$ cat src/rtl/compare_pkg.sv
// Shared mode encoding and width helper for the compare bank and its cells.
package compare_pkg;

  typedef enum logic [1:0] {
    CMP_EQ   = 2'b00,
    CMP_GE   = 2'b01,
    CMP_WIN  = 2'b10,
    CMP_RSVD = 2'b11
  } cmp_mode_e;

  // Bits needed to hold a popcount of 0..n_out inclusive.
  function automatic int hit_cnt_width(input int n_out);
    return $clog2(n_out + 1);
  endfunction

endpackage

$ cat src/rtl/compare_cell.sv
// Single-index comparator: decides whether sample a matches INDEX under the given mode.
module compare_cell
  import compare_pkg::*;
#(
  parameter int WIDTH = 4,
  parameter int INDEX = 0
) (
  input  logic [WIDTH-1:0] a,
  input  logic [1:0]       mode,
  input  logic [WIDTH-1:0] tol,
  output logic             match
);

  localparam logic [WIDTH:0] IDX = (WIDTH + 1)'(INDEX);

  cmp_mode_e      mode_e;
  logic [WIDTH:0] a_ext;
  logic [WIDTH:0] tol_ext;
  logic [WIDTH:0] diff;

  // Distance is taken one bit wider and always non-negative, so the window clips at the ends.
  always_comb begin
    mode_e  = cmp_mode_e'(mode);
    a_ext   = {1'b0, a};
    tol_ext = {1'b0, tol};
    diff    = (a_ext >= IDX) ? (a_ext - IDX) : (IDX - a_ext);
    match   = 1'b0;
    case (mode_e)
      CMP_EQ:  match = (a_ext == IDX);
      CMP_GE:  match = (a_ext >= IDX);
      CMP_WIN: match = (diff <= tol_ext);
      default: match = 1'b0;
    endcase
  end

endmodule

$ cat src/rtl/compare_bank.sv
// Two-stage valid/ready comparator bank: stage 1 holds the sample, stage 2 the match vector,
// popcount and reserved-mode tag; miss/err statistics update on each output handshake.
module compare_bank
  import compare_pkg::*;
#(
  parameter  int WIDTH = 4,
  parameter  int N_OUT = 2**WIDTH,
  parameter  int CNT_W = 8,
  localparam int HIT_W = hit_cnt_width(N_OUT)
) (
  input  logic             clk,
  input  logic             rst_n,
  input  logic             in_valid,
  output logic             in_ready,
  input  logic [WIDTH-1:0] a_in,
  input  logic [1:0]       mode,
  input  logic [WIDTH-1:0] tol,
  output logic             out_valid,
  input  logic             out_ready,
  output logic [N_OUT-1:0] b_out,
  output logic [HIT_W-1:0] hit_cnt,
  output logic [CNT_W-1:0] miss_cnt,
  output logic             err,
  input  logic             clr
);

  logic             s1_valid_q, s1_valid_d;
  logic [WIDTH-1:0] a_q, a_d;
  cmp_mode_e        mode_q, mode_d;
  logic [WIDTH-1:0] tol_q, tol_d;

  logic             s2_valid_q, s2_valid_d;
  logic [N_OUT-1:0] b_q, b_d;
  logic [HIT_W-1:0] hit_q, hit_d;
  logic             rsvd_q, rsvd_d;

  logic [CNT_W-1:0] miss_q, miss_d;
  logic             err_q, err_d;

  logic             s1_adv;
  logic             accept;
  logic             consume;
  logic [N_OUT-1:0] match;
  logic [HIT_W-1:0] match_cnt;

  assign s1_adv  = !s2_valid_q || out_ready;
  assign in_ready = !s1_valid_q || s1_adv;
  assign accept  = in_valid && in_ready;
  assign consume = s2_valid_q && out_ready;

  for (genvar i = 0; i < N_OUT; i++) begin : g_cell
    compare_cell #(
      .WIDTH(WIDTH),
      .INDEX(i)
    ) u_cell (
      .a    (a_q),
      .mode (mode_q),
      .tol  (tol_q),
      .match(match[i])
    );
  end

  always_comb begin
    match_cnt = '0;
    for (int i = 0; i < N_OUT; i++) begin
      match_cnt = match_cnt + HIT_W'(match[i]);
    end
  end

  // Stage 2 only loads from stage 1 when it is empty or being drained this edge.
  always_comb begin
    s1_valid_d = accept || (s1_valid_q && !s1_adv);
    a_d        = a_q;
    mode_d     = mode_q;
    tol_d      = tol_q;
    if (accept) begin
      a_d    = a_in;
      mode_d = cmp_mode_e'(mode);
      tol_d  = tol;
    end

    s2_valid_d = s2_valid_q;
    b_d        = b_q;
    hit_d      = hit_q;
    rsvd_d     = rsvd_q;
    if (s1_adv) begin
      s2_valid_d = s1_valid_q;
      if (s1_valid_q) begin
        b_d    = match;
        hit_d  = match_cnt;
        rsvd_d = (mode_q == CMP_RSVD);
      end
    end
  end

  // Clear wins over any same-cycle increment or error set.
  always_comb begin
    miss_d = miss_q;
    err_d  = err_q;
    if (clr) begin
      miss_d = '0;
      err_d  = 1'b0;
    end else if (consume) begin
      if ((hit_q == '0) && (miss_q != '1)) begin
        miss_d = miss_q + CNT_W'(1);
      end
      if (rsvd_q) begin
        err_d = 1'b1;
      end
    end
  end

  always_ff @(posedge clk or negedge rst_n) begin
    if (!rst_n) begin
      s1_valid_q <= 1'b0;
      a_q        <= '0;
      mode_q     <= CMP_EQ;
      tol_q      <= '0;
      s2_valid_q <= 1'b0;
      b_q        <= '0;
      hit_q      <= '0;
      rsvd_q     <= 1'b0;
      miss_q     <= '0;
      err_q      <= 1'b0;
    end else begin
      s1_valid_q <= s1_valid_d;
      a_q        <= a_d;
      mode_q     <= mode_d;
      tol_q      <= tol_d;
      s2_valid_q <= s2_valid_d;
      b_q        <= b_d;
      hit_q      <= hit_d;
      rsvd_q     <= rsvd_d;
      miss_q     <= miss_d;
      err_q      <= err_d;
    end
  end

  assign out_valid = s2_valid_q;
  assign b_out     = b_q;
  assign hit_cnt   = hit_q;
  assign miss_cnt  = miss_q;
  assign err       = err_q;

endmodule

$ cat config.mk
export PLATFORM = asap7
export DESIGN_NAME = compare_bank
export DESIGN_NICKNAME = d
export VERILOG_FILES = /design/src/rtl/compare_pkg.sv /design/src/rtl/compare_cell.sv /design/src/rtl/compare_bank.sv
export SDC_FILE = /design/constraint.sdc
export NUM_CORES = 1
export LEC_CHECK = 0
export BUFFER_PORTS_ARGS = -buffer_cell BUFx2_ASAP7_75t_R
export CORE_MARGIN = 1.5
export CORE_UTILIZATION = 40
export CORNER = TC
export DETAILED_ROUTE_END_ITERATION = 8
export GPL_TIMING_DRIVEN = 0
export PLACE_DENSITY = 0.59
export REMOVE_ABC_BUFFERS = 1
export SETUP_SLACK_MARGIN = 20.0
export SYNTH_ARGS = -nofsm -noshare
export SYNTH_HDL_FRONTEND = slang
export SYNTH_SLANG_ARGS = --single-unit
$ cat constraint.sdc
# times in ps, capacitances in fF
create_clock -name clk -period 860 [get_ports clk]
set_clock_uncertainty 5 [all_clocks]
set_input_delay 43 -clock clk [delete_from_list [all_inputs] [get_ports clk]]
set_output_delay 43 -clock clk [all_outputs]
set_load 2 [all_outputs]
After elaboration in Yosys (flattened, before gate mapping):

Cells that the tools add are included.
Widths: inputs -> output; s select.

* bits in registers: 43
* word-level logic and storage cells: 162

* $add $sub $neg: 46
* $lt $le $gt $ge: 31
* eq/ne operators: 19
* muxes and demuxes: 37
* reduce and logical (&&, ||, !) cells: 19

Operators by type and width (number)
* $le 5x4->1: 15
* $mux 5: 15
* $add 5x1->5: 11
* $pmux 1 s3: 16
* $sub 4x4->5 const A: 8
* $sub 4x4->5 const B: 8
* $eq 4x4->1 const B: 8
* $ge 4x4->1 const B: 8
* $mux 8: 3
* $sub 3x4->5 const A: 4
* $sub 4x3->5 const B: 4
* $eq 4x3->1 const B: 4
* $ge 4x3->1 const B: 4
* $sub 2x4->5 const A: 2
* $sub 4x2->5 const B: 2
* $add 8x1->8 const B: 1
* $eq 4x2->1 const B: 2
* $ge 4x2->1 const B: 2
* $ne 8x8->1 const B: 1
* $reduce_and 2->1: 3
* $reduce_bool 2->1: 3
* $add 4x1->5: 1
* $logic_not 5->1: 1
* $sub 1x4->5 const A: 1
* 15 further kinds: 25

Depth between registers and ports, before layout:

Gate-level depths: netlist of the first run.

* depth in word-level cells: 19
* gate-level depth with buffers: 22
* mapped depth without buffers: 20

By module:

A second synthesis of the first run with hierarchy kept.

* cells, all modules: 655
* area total of the unflattened synthesis: 72.302 um^2

Modules (own cells, without submodules)
* compare_bank: times used 1, cells each 248, area an instance 33.855 um^2
* compare_cell (g_cell[5].u_cell ...): times used 2, cells each 35, area an instance 3.222 um^2
* compare_cell (g_cell[13].u_cell ...): times used 2, cells each 26, area an instance 2.391 um^2
* compare_cell (g_cell[1].u_cell ...): times used 2, cells each 25, area an instance 2.289 um^2
* compare_cell (g_cell[6].u_cell): times used 1, cells each 31, area an instance 3.310 um^2
* compare_cell (g_cell[10].u_cell): times used 1, cells each 34, area an instance 3.280 um^2
* compare_cell (g_cell[2].u_cell): times used 1, cells each 28, area an instance 2.435 um^2
* compare_cell (g_cell[3].u_cell): times used 1, cells each 26, area an instance 2.377 um^2
* compare_cell (g_cell[12].u_cell): times used 1, cells each 26, area an instance 2.347 um^2
* compare_cell (g_cell[14].u_cell): times used 1, cells each 24, area an instance 2.333 um^2
* compare_cell (g_cell[11].u_cell): times used 1, cells each 20, area an instance 2.012 um^2
* compare_cell (g_cell[4].u_cell): times used 1, cells each 20, area an instance 1.983 um^2
* compare_cell (g_cell[0].u_cell): times used 1, cells each 16, area an instance 1.443 um^2
* compare_cell (g_cell[15].u_cell): times used 1, cells each 10, area an instance 1.123 um^2

Least setup slack after synthesis of the first run:

No wires, ideal clock.

* path kind: register to register
* start: reg tol_q[1]
* end: reg hit_q[3] (netlist: hit_cnt[3])
* arrival time: 708.8 ps
* required time: 830.2 ps
* setup slack: 121.4 ps
* cell stages (with the launch flop): 21
* path through: DFFASRHQNx1 -> BUFx3 -> BUFx3 -> AO21x1 -> AO32x1 -> AO21x1 -> OA211x2 -> OA31x2 -> FAx1 -> FAx1 -> INVx1 -> FAx1 -> INVx1 -> FAx1 -> INVx1 -> AND2x2 -> FAx1 -> AO31x2 -> XNOR2x2 -> OA211x2 -> AOI21x1

* longest elaborated chain between the ends: 17

RTL lines
* from (decl): RTL line compare_bank.sv:30 `logic [WIDTH-1:0] tol_q, tol_d;`
* from (signal assigned): RTL line compare_bank.sv:129 `tol_q <= tol_d;`
* $le 5x4->1 / $le 4x4->1 (equally long branches): RTL line compare_cell.sv:31 `CMP_WIN: match = (diff <= tol_ext);`
* $pmux 1 s3: RTL line compare_cell.sv:28 `case (mode_e)`
* $add 1x1->2: RTL line compare_bank.sv:66 `match_cnt = match_cnt + HIT_W'(match[i]);`
* $add 2x1->3: RTL line compare_bank.sv:66
* $add 3x1->4: RTL line compare_bank.sv:66
* $add 4x1->5: RTL line compare_bank.sv:66
* $add 5x1->5 (10 in a row): RTL line compare_bank.sv:66
* $add 5x1->5 (*): RTL line compare_bank.sv:66
* to (signal assigned): RTL line compare_bank.sv:132 `hit_q <= hit_d;`
* to (decl): RTL line compare_bank.sv:34 `logic [HIT_W-1:0] hit_q, hit_d;`

Mark *: on every way between the ends. The rest lies on a longest branch, timed or not.
A chain may end at the register's enable or synchronous reset.

Worst setup path after layout of the first run:

* start: reg tol_q[2]
* end: reg hit_q[3] (netlist: hit_cnt[3])

Same word-level chain as after synthesis.

==> reports/qor.csv, run 1 <==
metric;value;unit
#FFs+latches synth;43;
Worst VDD drop;0.00257;V
RSZ-0062 raised after global routing;false;
Ports;47;
synth top area cells;DFFASRHQNx1 (26%), AO21x1 (7.5%), OA21x2 (5.4%);
simple-gate share of the synthesized area;0.230;
largest family of logic cells by synthesized area;compound AO/OA/AOI/OAI gates;
CP cell instances;OR2x2 > OA211x2 > OA222x2 > OR4x1 > OA21x2 > FAx1 > FAx1 > INVx1 > FAx1 > INVx1 > FAx1 > INVx1 > AND2x2 > FAx1 > AO31x2 > XNOR2x2 > OA211x2 > AOI21x1;
Pwr per Cell Area;5430;nW/um^2
row cnt;45;
clock sinks;43;
Setup crit end kind;flip-flop;
vias;5161;
CTS tree;built;
smallest hold slack;4.46;ps
routed length on M4;148;microns
fin crit share;0.945;
number of global-route vias before repair;4595;
internal power;0.218;mW
Arrival @ worst endpoint;847;ps
FF-to-FF path depth;18;
adder-cell share of the synthesized area;0.0366;
asr flop ratio synth;1.00;
Hold WC Path Type;in2async;
Final setup violation count;0;
CP Class;reg2reg;
1st-iter DRT viols;208;
clock buffer depth;2;
Detailed Route WL;1500;microns
Synth Flop Type;DFFASRHQNx1;
CP peak stage delay;125;ps
Pins Over Slew Limit;0;
register area share after synthesis;0.259;
Design Area, Final;72.5;sq um
Max Clk Rate;1.23;GHz
Worst-path clk slew;26;ps
most frequent CP cell;FAx1;
reg-to-reg endpoint;hit_cnt[3];
CP max stage cell;DFFASRHQNx1;
Layout area overhead;15.3;%
M3 WL;753;microns
post-synth top area cell;DFFASRHQNx1;
DRC viols;0;
power share of the clock group;0.095;
WP depth;18;
Req. time, crit path;894;ps
part of the power in registers;0.195;
final hold vios;0;
post-place setup slack;-73.6;ps
maximum number of pins on one net before global-route repair;44;
reg2reg start;tol_q[2];
NetSw;0.176;mW
final std cells w/o fill;702;
Placed Cells;652;
Avg WL per Cell;2.14;microns
# diodes;0;
YS warnings;1;
Compound-Gate Fraction of Synth Area;0.344;
Clk Latency, worst-skew pair;59;ps
combinational power share;0.710;
relative slew slack;0.340;
final net count;636;
reg2reg setup slack;47;ps
Detail Route Antenna Nets;0;
die area;241;sq um
CP bufs+invs;3;
Die W;15.5;microns
1st-pass router iterations;4;
port bufs;46;
Placer Congestion;0.563;
CTS H-tree depth;2;
vias per inst;7.35;
Tmin final;813;ps
P_leak;51.5;nW
Root Driver;BUFx4;
Yosys top cell area share;0.259;
ratio of cells with drive above 1 in the final layout;0.381;
Post-DP Area;67.7;sq um
Avg Cell Area, Syn;0.122;sq um
Die Ht;15.5;microns
Startpoint Class;flip-flop;
Initial Util;0.415;
CP delay by family, top;adder cells;
Synth cell types;44;
wl on M2;564;microns
Inserted Clock Buffers;5;
GRT overflow;0;
Synth Instances;515;
largest fanout on the critical path;22;
status;complete, no violations;
Least-Margin Pin Slew;211;ps
Switching Share;0.446;
dpl hpwl;1040;microns
post-synthesis xor/xnor area fraction;0.0179;
Total GRT Usage;0.0729;
first-pass GRT wire length;2340;microns
final worst slack;47.4;ps
max cap viols;0;
Mapped Area;62.9;sq um
core area;152;sq um
through the flow:
stage	utilization	setup TNS [ps]	total power [mW]
2_1_floorplan	-	-46.3	0.306
5_1_grt	0.478	0	0.411
3_3_place_gp	0.437	-426	0.342
3_5_place_dp	0.447	-93.7	0.348
4_1_cts	0.469	0	0.391
6_report	0.478	0	0.394
placed cells by master (no fill, tap or decap), drive strengths merged, types with 12 or more instances in the layout:
| master | count |
|---|---|
| DFFASRHQN | 43 |
| NOR2 | 24 |
| OR3 | 17 |
| NAND2 | 37 |
| OAI21 | 14 |
| AO21 | 56 |
| BUF | 102 |
| AND3 | 22 |
| OA211 | 22 |
| OA21 | 33 |
| AO32 | 12 |
| OR2 | 17 |
| AND2 | 26 |
| TIEHI | 43 |
| INV | 59 |
power by group through the flow:
stage	Clock, mW	Sequential [mW]	Combinational (mW)
2_1_floorplan	0	0.0884	0.217
3_3_place_gp	0	0.0933	0.249
3_5_place_dp	0	0.0865	0.261
4_1_cts	0.0382	0.0793	0.273
5_1_grt	0.0401	0.0777	0.294
6_report	0.0374	0.0768	0.279
logic make-up (layout without fill, tap and decap cells):
logic type      count (synthesis)  after routing
compound gates                187            187
flops                          43             43
buf+inv                       106            161
fa+ha+maj                      12             12
simple gates                  159            159
xor+xnor                        7              7
other cells                     1             43
layer usage:
metal | share of wire | GRT usage | up-vias
M1 | - | - | 1930
M2 | 0.38 | 0.168 | 2864
M3 | 0.50 | 0.153 | 323
M4 | 0.099 | 0.0164 | 44
M5 | 0.022 | 0.0128 | 0
M6 | 0 | 0 | 0
M7 | 0 | 0 | -
state kept, by name, summed over array words and instances, names as in the netlist:
signal,count
a_q,4
b_out,16
err,1
hit_cnt,5
miss_cnt,8
mode_q,2
out_valid,1
rsvd_q,1
s1_valid_q,1
tol_q,4
worst max path at each step:
stage              from          to  slack (ps)
2_1_floorplan    a_q[1]  hit_cnt[3]         -46
3_3_place_gp     a_q[1]  hit_cnt[3]        -154
4_1_cts          a_q[1]  hit_cnt[3]          28
3_5_place_dp     a_q[0]  hit_cnt[3]         -74
5_1_grt        tol_q[2]  hit_cnt[3]          22
6_report       tol_q[2]  hit_cnt[3]          47
cells in the mapped netlist, drive strengths merged, types with 6 or more instances:
cell / instances
OR4: 6
OR2: 17
AOI21: 10
OR3: 17
INV: 57
AO22: 6
FA: 10
BUF: 49
NOR2: 24
OA211: 22
AO21: 56
NAND2: 37
AND2: 26
AO32: 12
OA21: 33
AND3: 22
DFFASRHQN: 43
OAI21: 14
AO221: 9
final cells by class:
type	count	area, sq um
Fill cell	850	79.1
Multi-Input combinational cell	365	39.6
Sequential cell	43	16.3
Timing Repair Buffer	96	8.65
Tap cell	90	2.62
Inverter	57	2.58
Tie cell	43	1.88
Clock buffer	6	0.714
Clock inverter	2	0.175
what timing repair did:
action,4_1_cts,5_1_grt
hold buffers,13,0
endpoints found under the setup margin,4,1
hold endpoints to repair,13,0
setup buffers,15,14
gates resized for setup,0,1
cloned,0,0
pin swaps,0,2
(Power assumes the default switching activity.)
==> run 2: changes to the inputs <==
- REMOVE_ABC_BUFFERS: 1 -> not set
==> run 2 against run 1 <==
Clock power grew 2%. Sequential share of layout area about the same. Core utilization about the same. Design area hardly changed. Largest cell class unchanged.
==> reports/qor.csv, run 2 (synthesis gave the netlist of run 1 again) <==
metric;value;unit;change
FF-to-FF path depth;20;;was 18
Final setup violation count;0;;unchanged
clock buffer depth;2;;unchanged
Worst Hold End;miss_cnt[5];;
Finished Core Util;0.478;;about the same
Detail Route Antenna Nets;0;;unchanged
first-pass GRT wire length;2590;microns;was 2340 microns
Placer Congestion;0.596;;was 0.563
part of the power in registers;0.189;;was 0.195
vias per inst;7.31;;was 7.35
reg2reg start;tol_q[2];;unchanged
combinational power share;0.714;;was 0.710
Startpoint Class;flip-flop;;unchanged
final hold vios;0;;unchanged
clock sinks;43;;unchanged
Root Driver;BUFx4;;unchanged
Gates resized, CTS repair;0;;unchanged
post-place setup slack;59.5;ps;was -73.6 ps
reg2reg setup slack;65;ps;was 47 ps
RSZ-0062 raised after global routing;false;;unchanged
Least-Margin Pin Slew;199;ps;was 211 ps
Pins Over Slew Limit;0;;unchanged
Inserted Clock Buffers;5;;unchanged
port bufs;46;;unchanged
setup TNS;0;ps;unchanged
Arrival @ worst endpoint;833;ps;was 847 ps
CTS H-tree depth;2;;unchanged
Post-CTS Setup Bufs;0;;was 15
Clk Latency, worst-skew pair;60;ps;was 59 ps
fin crit share;0.924;;was 0.945
Pwr per Cell Area;5440;nW/um^2;was 5430 nW/um^2
# diodes;0;;unchanged
Initial Util;0.415;;unchanged
Tmin final;795;ps;was 813 ps
commonest cells after routing, fill and taps aside;BUFx2 (86), AO21x1 (54), INVx1 (53);;was BUFx2 (59), AO21x1 (54), INVx1 (53)
Ports;47;;unchanged
number of global-route vias before repair;4868;;was 4595
NetSw;0.178;mW;was 0.176 mW
max cap viols;0;;unchanged
dpl hpwl;1260;microns;was 1040 microns
reg-to-reg endpoint;hit_cnt[3];;unchanged
final worst slack;65.0;ps;was 47.4 ps
Switching Share;0.452;;was 0.446
1st-pass router iterations;4;;unchanged
Max Clk Rate;1.26;GHz;was 1.23 GHz
relative slew slack;0.379;;was 0.340
Die W;15.5;microns;unchanged
die area;241;sq um;unchanged
min-delay src;clr;;
smallest hold slack;2.93;ps;was 4.46 ps
Die Ht;15.5;microns;unchanged
Setup crit end kind;flip-flop;;unchanged
Hold Path Depth;3;;
core area;152;sq um;unchanged
Total GRT Usage;0.0826;;was 0.0729
Detailed Route WL;1650;microns;was 1500 microns
DRC viols;0;;unchanged
internal power;0.216;mW;was 0.218 mW
Hold-fix buffers, CTS;12;;was 13
CP Class;reg2reg;;unchanged
Worst-path clk slew;27;ps;was 26 ps
maximum number of pins on one net before global-route repair;44;;unchanged
1st-iter DRT viols;127;;was 208
FILL cells;826;;was 850
vias;5210;;was 5161
power share of the clock group;0.097;;was 0.095
status;complete, no violations;;unchanged
ratio of cells with drive above 1 in the final layout;0.390;;was 0.381
Hold WC Path Type;in2reg;;was in2async
final net count;647;;was 636
Worst VDD drop;0.00209;V;was 0.00257 V
P_leak;50.7;nW;was 51.5 nW
GRT overflow;0;;unchanged
largest fanout on the critical path;10;;was 22
most common cell after layout, fill and taps aside;BUFx2;;unchanged
CTS tree;built;;unchanged
Layout area overhead;15.2;%;was 15.3%
Req. time, crit path;898;ps;was 894 ps
max reg flops;16;;unchanged
row cnt;45;;unchanged
Avg WL per Cell;2.32;microns;was 2.14 microns
[run 2: changes by cell type in the layout (fill, tap and decap cells not counted), sizes merged]
cell / change
BUF: +11
[run 2: worst max-delay path: stages, from the launching register on]
cell,delay (ps)
DFFASRHQNx1,78
BUFx2,44
BUFx2,42
BUFx2,45
OA222x2,45
AOI21x1,15
AO21x1,28
FAx1,58
INVx1,20
FAx1,59
INVx1,18
FAx1,44
INVx1,19
FAx1,50
INVx1,17
AND2x2,26
FAx1,36
AO31x2,40
XNOR2x2,34
OA211x2,36
AOI21x1,13
[run 2: how the worst max path moves through the flow]
stage              from         end  slack, ps  depth (start not counted)
2_1_floorplan  tol_q[1]  hit_cnt[3]        121                         20
4_1_cts        tol_q[1]  hit_cnt[3]         59                         20
3_3_place_gp     a_q[1]  hit_cnt[3]         63                         20
3_5_place_dp   tol_q[1]  hit_cnt[3]         59                         20
6_report       tol_q[2]  hit_cnt[3]         65                         20
5_1_grt        tol_q[1]  hit_cnt[3]         30                         20
[run 2: power by group through the flow]
stage / registers (mW) / logic (mW) / clock network [mW]
after floorplan: 0.0743 / 0.243 / 0
after global placement: 0.0758 / 0.279 / 0
after detailed placement: 0.0761 / 0.281 / 0
after CTS: 0.0745 / 0.282 / 0.0388
after global routing: 0.0753 / 0.295 / 0.0407
final: 0.0744 / 0.282 / 0.0382
[run 2: routing by layer]
metal | global-route usage | vias up | wire [microns]
M1 | - | 1950 | -
M2 | 0.185 | 2866 | 614
M3 | 0.172 | 347 | 828
M4 | 0.0224 | 45 | 170
M5 | 0.0195 | 2 | 39
M6 | 0 | 0 | 0
M7 | 0 | - | 0
[run 2: final cells by class]
cell class	count	area [sq um]	area share
well taps	90	2.62	0.0362
clock inverters	2	0.175	0.00241
inverters	57	2.58	0.0356
clock buffers	6	0.714	0.00986
repair buffers	58	4.23	0.0584
multi-input cells	365	39.5	0.545
plain buffers	49	4.43	0.0612
flip-flops and latches	43	16.3	0.225
tie cells	43	1.88	0.0260
[run 2: stage by stage]
stage | cells | instance area [sq um] | power (mW)
6_report | 713 | 72.5 | 0.394
5_1_grt | 713 | 72.5 | 0.411
4_1_cts | 713 | 72.5 | 0.395
3_5_place_dp | 693 | 70.7 | 0.357
3_3_place_gp | 693 | 70.7 | 0.355
2_1_floorplan | 557 | 64.7 | 0.317
